==> config.mk <==
export PLATFORM = ihp-sg13g2
export DESIGN_NAME = fetch_unit_flat
export DESIGN_NICKNAME = d
export VERILOG_FILES = /design/src/rtl/fetch_unit_if.sv /design/src/rtl/fetch_unit.sv /design/src/flat_wrapper.sv
export SDC_FILE = /design/constraint.sdc
export NUM_CORES = 1
export LEC_CHECK = 0
export BUFFER_PORTS_ARGS = -buffer_cell sg13g2_buf_2
export CORE_MARGIN = 25
export CORE_UTILIZATION = 53
export DETAILED_ROUTE_END_ITERATION = 6
export PLACE_DENSITY = 0.88
export SETUP_SLACK_MARGIN = 0.02
export SKIP_LAST_GASP = 1
export SLEW_MARGIN = 20
export SYNTH_ARGS = -nofsm -noshare
export SYNTH_HDL_FRONTEND = slang
export SYNTH_SLANG_ARGS = --single-unit
==> constraint.sdc <==
create_clock -name clk -period 8.45 [get_ports clk]
set_input_delay 1.69 -clock clk [delete_from_list [all_inputs] [get_ports clk]]
set_output_delay 1.69 -clock clk [all_outputs]
set_load 0.02 [all_outputs]
==> src/rtl/fetch_unit_if.sv <==
// Instruction-memory channel between the fetch stage and imem:
// valid/ready request, valid-only in-order response.
interface fetch_unit_if #(
    parameter int XLEN = 32
) ();
    logic            req_valid;
    logic            req_ready;
    logic [XLEN-1:0] req_addr;
    logic            rsp_valid;
    logic [XLEN-1:0] rsp_data;

    modport master (
        output req_valid,
        output req_addr,
        input  req_ready,
        input  rsp_valid,
        input  rsp_data
    );

    modport slave (
        input  req_valid,
        input  req_addr,
        output req_ready,
        output rsp_valid,
        output rsp_data
    );
endinterface

==> src/rtl/fetch_unit.sv <==
// IF stage: owns PCF and the IF/ID register, fetches from a variable-latency imem
// with at most one request outstanding and a one-entry skid buffer.
//   state  | meaning
//   S_REQ  | request pending at PCF
//   S_WAIT | one request outstanding at PCF
//   S_HOLD | response parked in skid buffer
//   S_DROP | stale request outstanding, its response will be discarded
module fetch_unit #(
    parameter int              XLEN     = 32,
    parameter logic [XLEN-1:0] RESET_PC = '0,
    parameter logic [XLEN-1:0] NOP      = 'h13
) (
    input  logic              clk,
    input  logic              rst,
    input  logic              StallF_i,
    input  logic              StallD_i,
    input  logic              FlushD_i,
    input  logic              PCSrcE_i,
    input  logic [XLEN-1:0]   PCTargetE_i,
    fetch_unit_if.master      imem,
    output logic [XLEN-1:0]   InstrD_o,
    output logic [XLEN-1:0]   PCD_o,
    output logic [XLEN-1:0]   PCPlus4D_o,
    output logic              ValidD_o
);

    typedef enum logic [1:0] {S_REQ, S_WAIT, S_HOLD, S_DROP} state_e;

    state_e          state_q, state_d;
    logic [XLEN-1:0] pcf_q, pcf_d;
    logic [XLEN-1:0] buf_q, buf_d;
    logic [XLEN-1:0] instr_q, instr_d;
    logic [XLEN-1:0] pcd_q, pcd_d;
    logic [XLEN-1:0] pcp4_q, pcp4_d;
    logic            validd_q, validd_d;

    logic [XLEN-1:0] pc_plus4;
    logic            consume;
    logic            req_fire;
    logic            load;
    logic [XLEN-1:0] load_instr;

    assign pc_plus4 = pcf_q + XLEN'(4);
    assign consume  = !StallD_i && !FlushD_i && !PCSrcE_i;

    assign imem.req_valid = !PCSrcE_i && !StallF_i &&
                            ((state_q == S_REQ) ||
                             (state_q == S_WAIT && imem.rsp_valid && consume));
    assign imem.req_addr  = (state_q == S_WAIT) ? pc_plus4 : pcf_q;
    assign req_fire       = imem.req_valid && imem.req_ready;

    always_comb begin
        state_d    = state_q;
        pcf_d      = pcf_q;
        buf_d      = buf_q;
        instr_d    = instr_q;
        pcd_d      = pcd_q;
        pcp4_d     = pcp4_q;
        validd_d   = validd_q;
        load       = 1'b0;
        load_instr = buf_q;

        if (PCSrcE_i) begin
            pcf_d = PCTargetE_i;
            // A response arriving alongside the redirect retires the stale request,
            // so only a still-unanswered request needs the DROP state.
            if ((state_q == S_WAIT || state_q == S_DROP) && !imem.rsp_valid)
                state_d = S_DROP;
            else
                state_d = S_REQ;
        end else begin
            case (state_q)
                S_REQ: begin
                    if (req_fire) state_d = S_WAIT;
                end
                S_WAIT: begin
                    if (imem.rsp_valid) begin
                        if (consume) begin
                            load       = 1'b1;
                            load_instr = imem.rsp_data;
                            pcf_d      = pc_plus4;
                            state_d    = req_fire ? S_WAIT : S_REQ;
                        end else begin
                            buf_d   = imem.rsp_data;
                            state_d = S_HOLD;
                        end
                    end
                end
                S_HOLD: begin
                    if (consume) begin
                        load       = 1'b1;
                        load_instr = buf_q;
                        pcf_d      = pc_plus4;
                        state_d    = S_REQ;
                    end
                end
                S_DROP: begin
                    if (imem.rsp_valid) state_d = S_REQ;
                end
                default: state_d = S_REQ;
            endcase
        end

        if (FlushD_i) begin
            instr_d  = NOP;
            validd_d = 1'b0;
        end else if (!StallD_i) begin
            if (load) begin
                instr_d  = load_instr;
                pcd_d    = pcf_q;
                pcp4_d   = pc_plus4;
                validd_d = 1'b1;
            end else begin
                instr_d  = NOP;
                validd_d = 1'b0;
            end
        end
    end

    always_ff @(posedge clk or posedge rst) begin
        if (rst) begin
            state_q  <= S_REQ;
            pcf_q    <= RESET_PC;
            buf_q    <= '0;
            instr_q  <= NOP;
            pcd_q    <= '0;
            pcp4_q   <= XLEN'(4);
            validd_q <= 1'b0;
        end else begin
            state_q  <= state_d;
            pcf_q    <= pcf_d;
            buf_q    <= buf_d;
            instr_q  <= instr_d;
            pcd_q    <= pcd_d;
            pcp4_q   <= pcp4_d;
            validd_q <= validd_d;
        end
    end

    assign InstrD_o   = instr_q;
    assign PCD_o      = pcd_q;
    assign PCPlus4D_o = pcp4_q;
    assign ValidD_o   = validd_q;

endmodule
==> src/flat_wrapper.sv <==
// flat-port wrapper written by rule: the top's interface ports become plain ports
module fetch_unit_flat 
#(
    parameter int              XLEN     = 32,
    parameter logic [XLEN-1:0] RESET_PC = '0,
    parameter logic [XLEN-1:0] NOP      = 'h13
)
  (clk, rst, StallF_i, StallD_i, FlushD_i, PCSrcE_i, PCTargetE_i, InstrD_o, PCD_o, PCPlus4D_o, ValidD_o, imem_req_valid, imem_req_addr, imem_req_ready, imem_rsp_valid, imem_rsp_data);
  fetch_unit_if #(.XLEN(XLEN)) imem_i ();
  input  logic clk;
  input  logic rst;
  input  logic StallF_i;
  input  logic StallD_i;
  input  logic FlushD_i;
  input  logic PCSrcE_i;
  input  logic [XLEN-1:0] PCTargetE_i;
  output logic [XLEN-1:0] InstrD_o;
  output logic [XLEN-1:0] PCD_o;
  output logic [XLEN-1:0] PCPlus4D_o;
  output logic ValidD_o;
  output wire logic [$bits(imem_i.req_valid)-1:0] imem_req_valid;
  output wire logic [$bits(imem_i.req_addr)-1:0] imem_req_addr;
  input wire logic [$bits(imem_i.req_ready)-1:0] imem_req_ready;
  input wire logic [$bits(imem_i.rsp_valid)-1:0] imem_rsp_valid;
  input wire logic [$bits(imem_i.rsp_data)-1:0] imem_rsp_data;
  assign imem_req_valid = imem_i.req_valid;
  assign imem_req_addr = imem_i.req_addr;
  assign imem_i.req_ready = imem_req_ready;
  assign imem_i.rsp_valid = imem_rsp_valid;
  assign imem_i.rsp_data = imem_rsp_data;
  fetch_unit #(.XLEN(XLEN), .RESET_PC(RESET_PC), .NOP(NOP)) u_core (.clk(clk), .rst(rst), .StallF_i(StallF_i), .StallD_i(StallD_i), .FlushD_i(FlushD_i), .PCSrcE_i(PCSrcE_i), .PCTargetE_i(PCTargetE_i), .imem(imem_i), .InstrD_o(InstrD_o), .PCD_o(PCD_o), .PCPlus4D_o(PCPlus4D_o), .ValidD_o(ValidD_o));
endmodule
Word-level counts from Yosys, hierarchy flattened:

Cells that the tools add are included.

* word-level logic and storage cells: 69
* output and inout port bits: 130
* input port bits: 72
* register bits after elaboration: 163

* reductions and logical operators: 21
* bitwise gates (word level): 4
* equal/unequal tests: 8
* add/subtract/negate cells: 1
* mux-type cells: 28

Operator list (number)
* two-way mux 32 bit: 11
* case mux 32 bit (2 select lines): 1
* adder 32 x 3 -> 32 bit (second input constant): 1
* two-way mux 2 bit: 7
* logical AND 1 bit: 8
* case mux 2 bit (4 select lines): 1
* AND reduction 4 bit: 2
* two-way mux 1 bit: 7
* inequality test 3 x 2 -> 1 bit (second input constant): 2
* inequality test 3 bit (second input constant): 2
* logical NOT 1 bit: 5
* equality test 2 bit (second input constant): 2
* NOT 1 bit: 4
* AND reduction 3 bit: 1
* nonzero test 3 bit: 1
* equality test 2 x 1 -> 1 bit (second input constant): 1
* logical NOT 2 bit: 1
* logical OR 1 bit: 2
* inequality test 2 x 1 -> 1 bit (second input constant): 1
* case mux 1 bit (2 select lines): 1
* AND reduction 2 bit: 1

Longest topological paths before layout:

Gate-level depths: netlist (run 1).

* depth in word-level cells: 12
* mapped depth: 9
* depth with buffers taken out: 5

Worst setup path after synthesis (run 1):

Ideal clock, no wire load.

* path kind: input to output
* from: input PCSrcE_i
* to: output imem_req_valid
* setup slack: 4468 ps
* required time: 6760 ps
* stages on the path: 3
* path buffers: 2
* data arrival time: 2292 ps
* path through: buf_1 -> buf_1 -> nor4_1

* word-level cells in the longest chain between the ends: 5
* elaborated cells between the ends (all ways): 6
* classes of those cells: reduce/logical (6)

Ends and longest elaborated chain
* from (decl): RTL line flat_wrapper.sv:15 `input logic PCSrcE_i;`
* logical NOT 1 bit *: RTL line fetch_unit.sv:44, fetch_unit.sv:46
* logical AND 1 bit: RTL line fetch_unit.sv:44 `assign consume = !StallD_i && !FlushD_i && !PCSrcE_i;`
* logical AND 1 bit: RTL line fetch_unit.sv:48 `(state_q == S_WAIT && imem.rsp_valid && consume));`
* logical OR 1 bit: RTL line fetch_unit.sv:47 `((state_q == S_REQ) ||`
* logical AND 1 bit *: RTL line fetch_unit.sv:46 `assign imem.req_valid = !PCSrcE_i && !StallF_i &&`
* to (decl): RTL line flat_wrapper.sv:21 `output wire logic [$bits(imem_i.req_valid)-1:0] imem_req_valid;`

Every way passes the cells marked *; elsewhere a longest branch is shown, timed or not.

Final worst setup path (run 1):

* from: input FlushD_i
* to: output imem_req_valid

* word-level cells in the longest chain between the ends: 6

Ends and longest elaborated chain
* from (decl): RTL line flat_wrapper.sv:14 `input logic FlushD_i;`
* logical NOT 1 bit: RTL line fetch_unit.sv:44
* logical AND 1 bit (2 in series): RTL line fetch_unit.sv:44
* logical AND 1 bit: RTL line fetch_unit.sv:48
* logical OR 1 bit: RTL line fetch_unit.sv:47
* logical AND 1 bit: RTL line fetch_unit.sv:46

Every way passes these cells.

==> results of run 1 <==
==> state kept, by name, summed over array words and instances, names as in the netlist <==
register	count
u_core.PCPlus4D_o	30
u_core.PCD_o	32
u_core.buf_q	32
u_core.state_q	2
u_core.ValidD_o	1
u_core.pcf_q	32
u_core.InstrD_o	32
==> routing by layer <==
metal | global-route usage | part of all wire | routed length [um] | vias up
Metal5 | 0 | 0.00055 | 18 | -
Metal4 | 0 | 0.036 | 1190 | 2
Metal3 | 0.137 | 0.41 | 13600 | 177
Metal2 | 0.249 | 0.55 | 18100 | 3060
Metal1 | - | - | - | 3305
==> power by group through the flow <==
stage          Combinational (mW)  Clock, mW  Sequential, mW
6_report                    0.394      0.810            1.36
5_1_grt                     0.431      0.847            1.38
4_1_cts                     0.401      0.815            1.36
3_5_place_dp                0.397          0            1.37
3_3_place_gp                0.389          0            1.36
2_1_floorplan               0.179          0            1.42
==> through the flow <==
step	instance area (um2)	hold WS (ns)	worst slack (ns)	std cells	util
2_1_floorplan	14300	0.259	3.81	800	-
3_3_place_gp	15800	0.263	4.26	1002	0.594
3_5_place_dp	15800	0.271	4.26	1002	0.594
4_1_cts	17300	0.283	4.25	1052	0.651
5_1_grt	17300	0.291	4.02	1052	0.651
6_report	17300	0.279	4.22	1052	0.651
==> kinds of logic (layout without fill, tap and decap cells) <==
group           after synthesis  after routing  share of synthesized area
simple gates                221            221                      0.131
buf+inv                     133            385                     0.0826
mux                          28             28                     0.0356
compound gates              183            183                      0.123
flops                       161            161                      0.552
xor+xnor                     74             74                     0.0752
==> worst min-delay path: cells and delay by family (launching register included) <==
kind             cells  cell delay (ns)
flip-flops           1             0.17
AO/OA/AOI/OAI        1             0.04
AND/OR/NAND/NOR      1             0.03
==> layout make-up <==
cell class,instances,area share
timing repair buffer,287,0.141
clock inverter,1,0.000314
sequential,161,0.455
inverter,48,0.0152
multi-input combinational,506,0.301
clock buffer,49,0.0868
==> worst max-delay path by stage <==
stage | to | slack, ns
finish | imem_req_valid | 4.22
global route | imem_req_addr[31] | 4.02
CTS | imem_req_valid | 4.25
detailed placement | imem_req_valid | 4.26
global placement | imem_req_valid | 4.26
floorplan | u_core.InstrD_o[0] | 3.81
==> placed cells by master (no fill, tap or decap) <==
cell,n
buf_2,201
dfrbpq_1,161
o21ai_1,128
nand2_1,103
buf_1,86
inv_1,48
xnor2_1,47
a22oi_1,43
nor2_1,34
buf_8,33
mux2_1,28
xor2_1,27
nand3_1,23
buf_16,16
nand4_1,13
nor3_1,11
and2_1,7
a21o_1,6
a21oi_1,6
nand2b_1,4
or2_1,4
and4_1,4
nor2b_1,4
nand3b_1,3
nor3_2,3
nor4_1,3
nor4_2,2
or3_1,1
inv_2,1
or4_1,1
nand2_2,1
==> flow_summary.toml, run 1 <==
[synth]
postSynthCellCount = 800
synthTopCellsByArea = "dfrbpq_1 (55%), o21ai_1 (8.1%), nand2_1 (5.2%)"
synth_commonest_cells = "dfrbpq_1 (161), o21ai_1 (128), nand2_1 (103)"
synth_area_um2 = 14300
ys_types = 32
yosysTopAreaCellShare = 0.552
yosys.area.top_type = "dfrbpq_1"
ys_seq_area_frac = 0.552
synth_ff_type = "dfrbpq_1"
avgSynthCellArea_um2 = 17.9
synth_nets = 872
ys_ff_latch = 161
yosysMostFrequentCell = "dfrbpq_1"
ys_warn_count = 1

[finish]
nFillCells = 1295
antenna_cells = 0
multiInputGateArea_um2 = 5220
final-seq-area_um2 = 7890
syn_to_final_growth_pct = 21.3
drive_above_1_share = 0.244
final_nets = 1125

[clock_network]
cts_buffer_depth = 3
cts_setup_buffers = 0
numCtsBuffers = 49
htree_levels = 5
clk_pin_slew_ns = 0.02
clockRootBuffer = "buf_8"
post_cts_resized = 0
cts_tree = "done"
hold_buffers = 0
clock_sinks = 161
clkLatencyLatePin_ns = 0.37

[routing]
vias_per_cell = 6.22
num_vias = 6544
totalWireLength_mm = 32.9
firstDrtPassIters = 5
final_antenna_net_count = 0
drt_iter0_markers = 397
wl_per_cell_um = 31.2
route.detailed.drc = 0

[sta]
max_freq_mhz = 236
drv_slew = 0
setup_viol = 0
slew_headroom = 0.787
worst_slew_pin_slew_ns = 0.533
rsz0062_at_grt = "false"
finalSetupTns_ns = 0
finClkSkew_ns = 0.00550
period_minus_slack_ns = 4.23
hold_viol = 0
period_share = 0.501
drv_fanout = 1

[setup_path]
worstReg2RegEnd = "u_core.pcf_q[23]"
startpoint_type = "input port"
startpoint = "FlushD_i"
crit_slowest_cell = "nor4_1"
cp.buffers_inverters = 2
endpoint_kind = "output port"
crit-reg2reg-launch = "u_core.pcf_q[15]"
ff2ff_path_depth = 6
slowest_delay_ns = 0.28
crit_top_cell = "buf_2"
critPathKind = "in2out"
crit_chain = "buf_2 -> or2_1 -> nor2_1 -> a21oi_1 -> nor4_1 -> buf_2"
crit_cells = 6
crit_arrival_ns = 2.54
worstPathRequired_ns = 6.76
regToRegSetupSlack_ns = 6.47
cp_max_fo = 3
crit_family = "simple AND/OR/NAND/NOR gates"

[floorplan]
die_h_um = 214
initial_core_util = 0.537
ioPinCount = 202
n_tap_cell = 0
dieArea_um2 = 45900
core_area_um2 = 26600
core.rowCount = 43
dieWidth_um = 214

[grt]
grt-ovfl-total = 0
grt_pass1_vias = 6648
grt_max_degree = 17
grt_pass1_wl_mm = 48.0
antenna_found_initial = 0
grt.total_usage = 0.0933

[flow_run]
cap_violations = 0

[run_status]
violations = "fanout limit"
outcome = "complete, but fails checks"

[hold_path]
holdPathEnd = "u_core.PCPlus4D_o[15]"
min_path_cells = 2
holdCritStartpoint = "u_core.PCPlus4D_o[15]"
hold_path.class = "reg2reg"

[power_and_ir_drop]
p_comb_frac = 0.154
p_int_mw = 2.01
power_mw = 2.57
leakagePower_nw = 706
powerDensity_nw_per_um2 = 148
p_sw_frac = 0.215
pwr-share-seq = 0.531
switching_power_mw = 0.552
p_clk_frac = 0.316
irDropWorstVdd_v = 0.00135

[placement]
port_buffers = 201
gp_congestion = 0.536
hpwl_mm = 25.5
(Power assumes the default switching activity.)
==> inputs of run 2 (changes only) <==
ABC_AREA = 1   (was not set)
PLACE_DENSITY = 0.89   (was 0.88)
clock period = 4.1 ns   (was 8.45 ns; I/O delays follow)
==> run 2 against run 1 <==
- clock skew up 0.0014 ns
- core utilization up 3.5 points
- largest power group unchanged
- flip-flop and latch count is the same
- the flow still finishes with violations (fanout limit)
- die area is 3.9% lower
- wire length fell by 3.9%
- first-iteration DRC count is 31% higher
==> flow_summary.toml, run 2 <==
[run_status]
outcome = "complete, but fails checks"
violations = "fanout limit"

[routing]
routed-wl-metal3_mm = 12.5
totalWireLength_mm = 31.6
dr_wl_metal4_mm = 1.31
drt_iter0_markers = 519
num_vias = 6504
vias_per_cell = 6.06
route.detailed.drc = 0
wl_metal2_mm = 17.7
final_antenna_net_count = 0
wl_per_cell_um = 29.4
firstDrtPassIters = 5

[placement]
port_buffers = 201
dpl_cell_area_um2 = 15400
gp_congestion = 0.536
hpwl_mm = 24.4

[power_and_ir_drop]
irDropWorstVdd_v = 0.00757
p_comb_frac = 0.165
p_clk_frac = 0.307
powerDensity_nw_per_um2 = 319
power_mw = 5.41
p_sw_frac = 0.218
leakagePower_nw = 620
p_int_mw = 4.23
switching_power_mw = 1.18
pwr-share-seq = 0.528

[setup_path]
crit_arrival_ns = 2.72
critPathKind = "reg2out"
endpoint_kind = "output port"
cp_max_fo = 8
ff2ff_path_depth = 13
startpoint_type = "flip-flop"
worstPathRequired_ns = 3.28

[sta]
drv_slew = 0
setup_viol = 0
drv_fanout = 1
rsz0062_at_grt = "false"
worst_slew_pin_slew_ns = 0.328
finalSetupTns_ns = 0
finClkSkew_ns = 0.00693
period_share = 0.863
max_freq_mhz = 283
slew_headroom = 0.869
period_minus_slack_ns = 3.54
hold_viol = 0

[clock_network]
numCtsBuffers = 49
clock_sinks = 161
cts_buffer_depth = 3
clk_pin_slew_ns = 0.02
post_cts_resized = 0
clkLatencyLatePin_ns = 0.37
cts_setup_buffers = 0
cts_tree = "done"
htree_levels = 5
clockRootBuffer = "buf_8"
hold_buffers = 0

[finish]
antenna_cells = 0
layout_common_cells = "nand2_1 (245), buf_2 (202), dfrbpq_1 (161), buf_1 (76), o21ai_1 (74)"
nFillCells = 1114
drive_above_1_share = 0.239
final_area_um2 = 16900
final_common_cell = "nand2_1"
syn_to_final_growth_pct = 24.9
final_nets = 1146

[synth]
ys_types = 25
yosys.area.top_type = "dfrbpq_1"
yosysMostFrequentCell = "nand2_1"
yosysTopAreaCellShare = 0.582
synth_area_um2 = 13600
synth_ff_type = "dfrbpq_1"
synth_commonest_cells = "nand2_1 (245), dfrbpq_1 (161), o21ai_1 (74)"
ys_seq_area_frac = 0.582
ys_warn_count = 1
synthTopCellsByArea = "dfrbpq_1 (58%), nand2_1 (13%), mux2_1 (6.2%)"
ys_ff_latch = 161
postSynthCellCount = 798
avgSynthCellArea_um2 = 17.0
synth_nets = 870

[floorplan]
initial_core_util = 0.549
core_area_um2 = 24700
dieWidth_um = 210
core.rowCount = 41
n_tap_cell = 0
dieArea_um2 = 44100
ioPinCount = 202
die_h_um = 210

[grt]
grt_pass1_vias = 6434
grt_max_degree = 17
antenna_found_initial = 0
grt.total_usage = 0.0929
grt-ovfl-total = 0
grt_pass1_wl_mm = 47.1

[hold_path]
hold_path.class = "reg2reg"
min_path_cells = 2

[flow_run]
cap_violations = 0
## run 2: cell count changes in the layout (fill, tap and decap cells not counted), sizes merged, moves of 9 or more
cell   delta
mux2     +18
nor2     -17
o21ai    -54
xnor2    -34
xor2     -19
a22oi    -34
inv      +23
nand3    +40
buf       -9
nand2   +142
## run 2: worst max-delay path, cell delays in order (launching register included)
cell      delay, ns
dfrbpq_1       0.26
nand3_1        0.24
nor3_2         0.17
nand4_1        0.31
nor3_2         0.25
nand4_1        0.25
nor3_2         0.13
buf_1          0.20
nand3_1        0.16
xnor2_1        0.15
nand2_1        0.07
nand2_1        0.04
buf_2          0.11
## run 2: logic make-up (layout without fill, tap and decap cells)
logic type	count (synthesis)	count (layout)	share of synthesized area
and+or+nand+nor	352	352	0.203
xor gates and xnor gates	21	21	0.0225
DFF	161	161	0.582
buffers and inverters	124	399	0.0664
AOI/OAI and AO/OA	94	94	0.0646
muxes	46	46	0.0615
## run 2: cell type report
cell class	count	area, um2	share of cell area
clock buffer	49	1500	0.0888
clock inverter	1	5.44	0.000321
inverter	71	388	0.0229
multi-input combinational	513	4780	0.282
sequential	161	7890	0.465
timing repair buffer	278	2380	0.141
## run 2: worst paths after layout
path,startpoint,endpoint,slack [ns]
max,u_core.pcf_q[2],imem_req_addr[31],0.56
min,u_core.PCD_o[19],u_core.PCD_o[19],0.29
max reg2reg,u_core.state_q[0],u_core.pcf_q[26],1.67
min reg2reg,u_core.PCD_o[19],u_core.PCD_o[19],0.29
max in group asynchronous,rst,u_core.PCD_o[20],2.34
min in group asynchronous,rst,u_core.PCPlus4D_o[4],0.78
## run 2: through the flow
stage	hold slack [ns]	cells	util	setup WS (ns)
2_1_floorplan	0.268	798	-	0.332
3_3_place_gp	0.277	1023	0.625	1.11
3_5_place_dp	0.281	1023	0.625	0.947
4_1_cts	0.291	1073	0.686	0.554
5_1_grt	0.301	1073	0.686	0.285
6_report	0.286	1073	0.686	0.560
## run 2: routing by layer
| metal | global-route usage | part of all wire |
|---|---|---|
| Metal2 | 0.252 | 0.56 |
| Metal3 | 0.131 | 0.40 |
| Metal4 | 0.00166 | 0.041 |
| Metal5 | 0 | 0.00022 |
## run 2: power groups by stage
stage | sequential [mW] | combinational [mW] | clock [mW]
finish | 2.86 | 0.892 | 1.66
CTS | 2.86 | 0.912 | 1.67
floorplan | 3.00 | 0.370 | 0
global route | 2.89 | 0.974 | 1.74
detailed placement | 2.87 | 0.900 | 0
global placement | 2.85 | 0.884 | 0
==> inputs of run 3 (changes only) <==
CAP_MARGIN = 0   (was not set)
CORE_UTILIZATION = 54   (was 53)
PLACE_DENSITY = 0.9   (was 0.89)
==> run 3 against run 2 <==
- the flow still finishes with violations (fanout limit)
- clock power about the same
- wire length up 0.18%
- die area is 1.4% lower
- flip-flop and latch count unchanged
- sequential power about the same
- worst setup slack got worse by 0.055 ns
- highest routed layer is now Metal4
==> flow_summary.toml, run 3 (synthesized netlist as in run 2, its figures left out) <==
[run_status]
outcome = "complete, but fails checks"
violations = "fanout limit"

[floorplan]
core.rowCount = 41
ioPinCount = 202
die_h_um = 208
dieWidth_um = 208
n_tap_cell = 0
initial_core_util = 0.554
dieArea_um2 = 43500
core_area_um2 = 24500

[clock_network]
clockRootBuffer = "buf_8"
hold_buffers = 0
cts_buffer_depth = 3
clock_sinks = 161
cts_setup_buffers = 0
numCtsBuffers = 49
htree_levels = 5
clk_pin_slew_ns = 0.03
clkLatencyLatePin_ns = 0.37
post_cts_resized = 0
cts_tree = "done"

[grt]
grt_pass1_vias = 6581
busiest_layer = "Metal2"
metal2_usage = 0.257
grt-ovfl-total = 0
antenna_found_initial = 0
grtUsagemetal4 = 0.00184
grt_max_degree = 17
use_metal3 = 0.137
grt.total_usage = 0.0955
grt_pass1_wl_mm = 46.7

[finish]
layout_common_cells = "nand2_1 (245), buf_2 (202), dfrbpq_1 (161), buf_1 (77), o21ai_1 (74)"
syn_to_final_growth_pct = 25.0
drive_above_1_share = 0.238
final-seq-area_um2 = 7890
final_common_cell = "nand2_1"
multiInputGateArea_um2 = 4780
nFillCells = 1113
antenna_cells = 0
final_nets = 1147

[sta]
period_minus_slack_ns = 3.59
setup_viol = 0
setup_ws_ns = 0.505
slew_headroom = 0.805
finClkSkew_ns = 0.00760
period_share = 0.877
drv_slew = 0
finalSetupTns_ns = 0
rsz0062_at_grt = "false"
drv_fanout = 1
worst_slew_pin_slew_ns = 0.489
hold_viol = 0
max_freq_mhz = 278

[setup_path]
startpoint = "u_core.pcf_q[2]"
regToRegSetupSlack_ns = 1.60
crit-reg2reg-launch = "u_core.state_q[0]"
endpoint_kind = "output port"
ff2ff_path_depth = 13
startpoint_type = "flip-flop"
crit_arrival_ns = 2.77
worstReg2RegEnd = "u_core.PCPlus4D_o[10]"
worstPathRequired_ns = 3.28
critPathKind = "reg2out"
cp_max_fo = 8

[power_and_ir_drop]
powerDensity_nw_per_um2 = 320
leakagePower_nw = 604
irDropWorstVdd_v = 0.00673

[routing]
dr_wl_metal4_mm = 1.04
routed-wl-metal3_mm = 12.6
final_antenna_net_count = 0
wl_per_cell_um = 29.4
firstDrtPassIters = 5
drt_iter0_markers = 467
totalWireLength_mm = 31.6
vias_per_cell = 6.05
wl_metal2_mm = 18.0
num_vias = 6493
route.detailed.drc = 0

[hold_path]
holdCritStartpoint = "u_core.PCD_o[22]"
holdPathEnd = "u_core.PCD_o[22]"
min_path_cells = 2
hold_path.class = "reg2reg"

[placement]
pre_cts_slack_ns = 0.943
port_buffers = 201
hpwl_mm = 24.8
gp_congestion = 0.527

[flow_run]
cap_violations = 0
## run 3: cell types whose count changed in the layout (fill, tap and decap cells not counted)
cell / previous run / this run
buf_1: 76 / 77
## run 3: worst max-delay path, cell delays in order (launching register included)
cell	delay, ns
dfrbpq_1	0.26
nand3_1	0.23
nor3_2	0.19
nand4_1	0.34
nor3_2	0.29
nand4_1	0.30
nor3_2	0.13
buf_1	0.19
nand3_1	0.12
xnor2_1	0.14
nand2_1	0.07
nand2_1	0.05
buf_2	0.10
## run 3: how the worst max path moves through the flow
stage / endpoint / slack (ns)
final: imem_req_addr[31] / 0.51
after global routing: imem_req_addr[31] / 0.24
after CTS: imem_req_addr[31] / 0.51
after detailed placement: imem_req_addr[31] / 0.94
after global placement: imem_req_addr[31] / 1.09
after floorplan: u_core.InstrD_o[0] / 0.33
## run 3: through the flow
| step | cells | total power [mW] | area, um2 | util | hold slack [ns] |
|---|---|---|---|---|---|
| after floorplan | 798 | 3.37 | 13600 | - | 0.268 |
| after global placement | 1024 | 3.74 | 15400 | 0.631 | 0.278 |
| after detailed placement | 1024 | 3.77 | 15400 | 0.631 | 0.283 |
| after CTS | 1074 | 5.45 | 17000 | 0.693 | 0.291 |
| after global routing | 1074 | 5.62 | 17000 | 0.693 | 0.306 |
| final | 1074 | 5.43 | 17000 | 0.693 | 0.289 |
## run 3: report_power, final
part	switching, mW	internal, mW
clock network	0.516	1.16
registers	0.159	2.70
logic	0.520	0.374
total	1.19	4.23
## run 3: area by class of cell
type | count | share of cell area
Clock buffer | 49 | 0.0887
Timing Repair Buffer | 279 | 0.141
Sequential cell | 161 | 0.465
Clock inverter | 1 | 0.000321
Inverter | 71 | 0.0229
Multi-Input combinational cell | 513 | 0.282
## run 3: metal layers
metal   vias up  part of all wire
Metal5        -                 0
Metal4        0             0.033
Metal3      181              0.40
Metal2     3054              0.57
Metal1     3258                 -
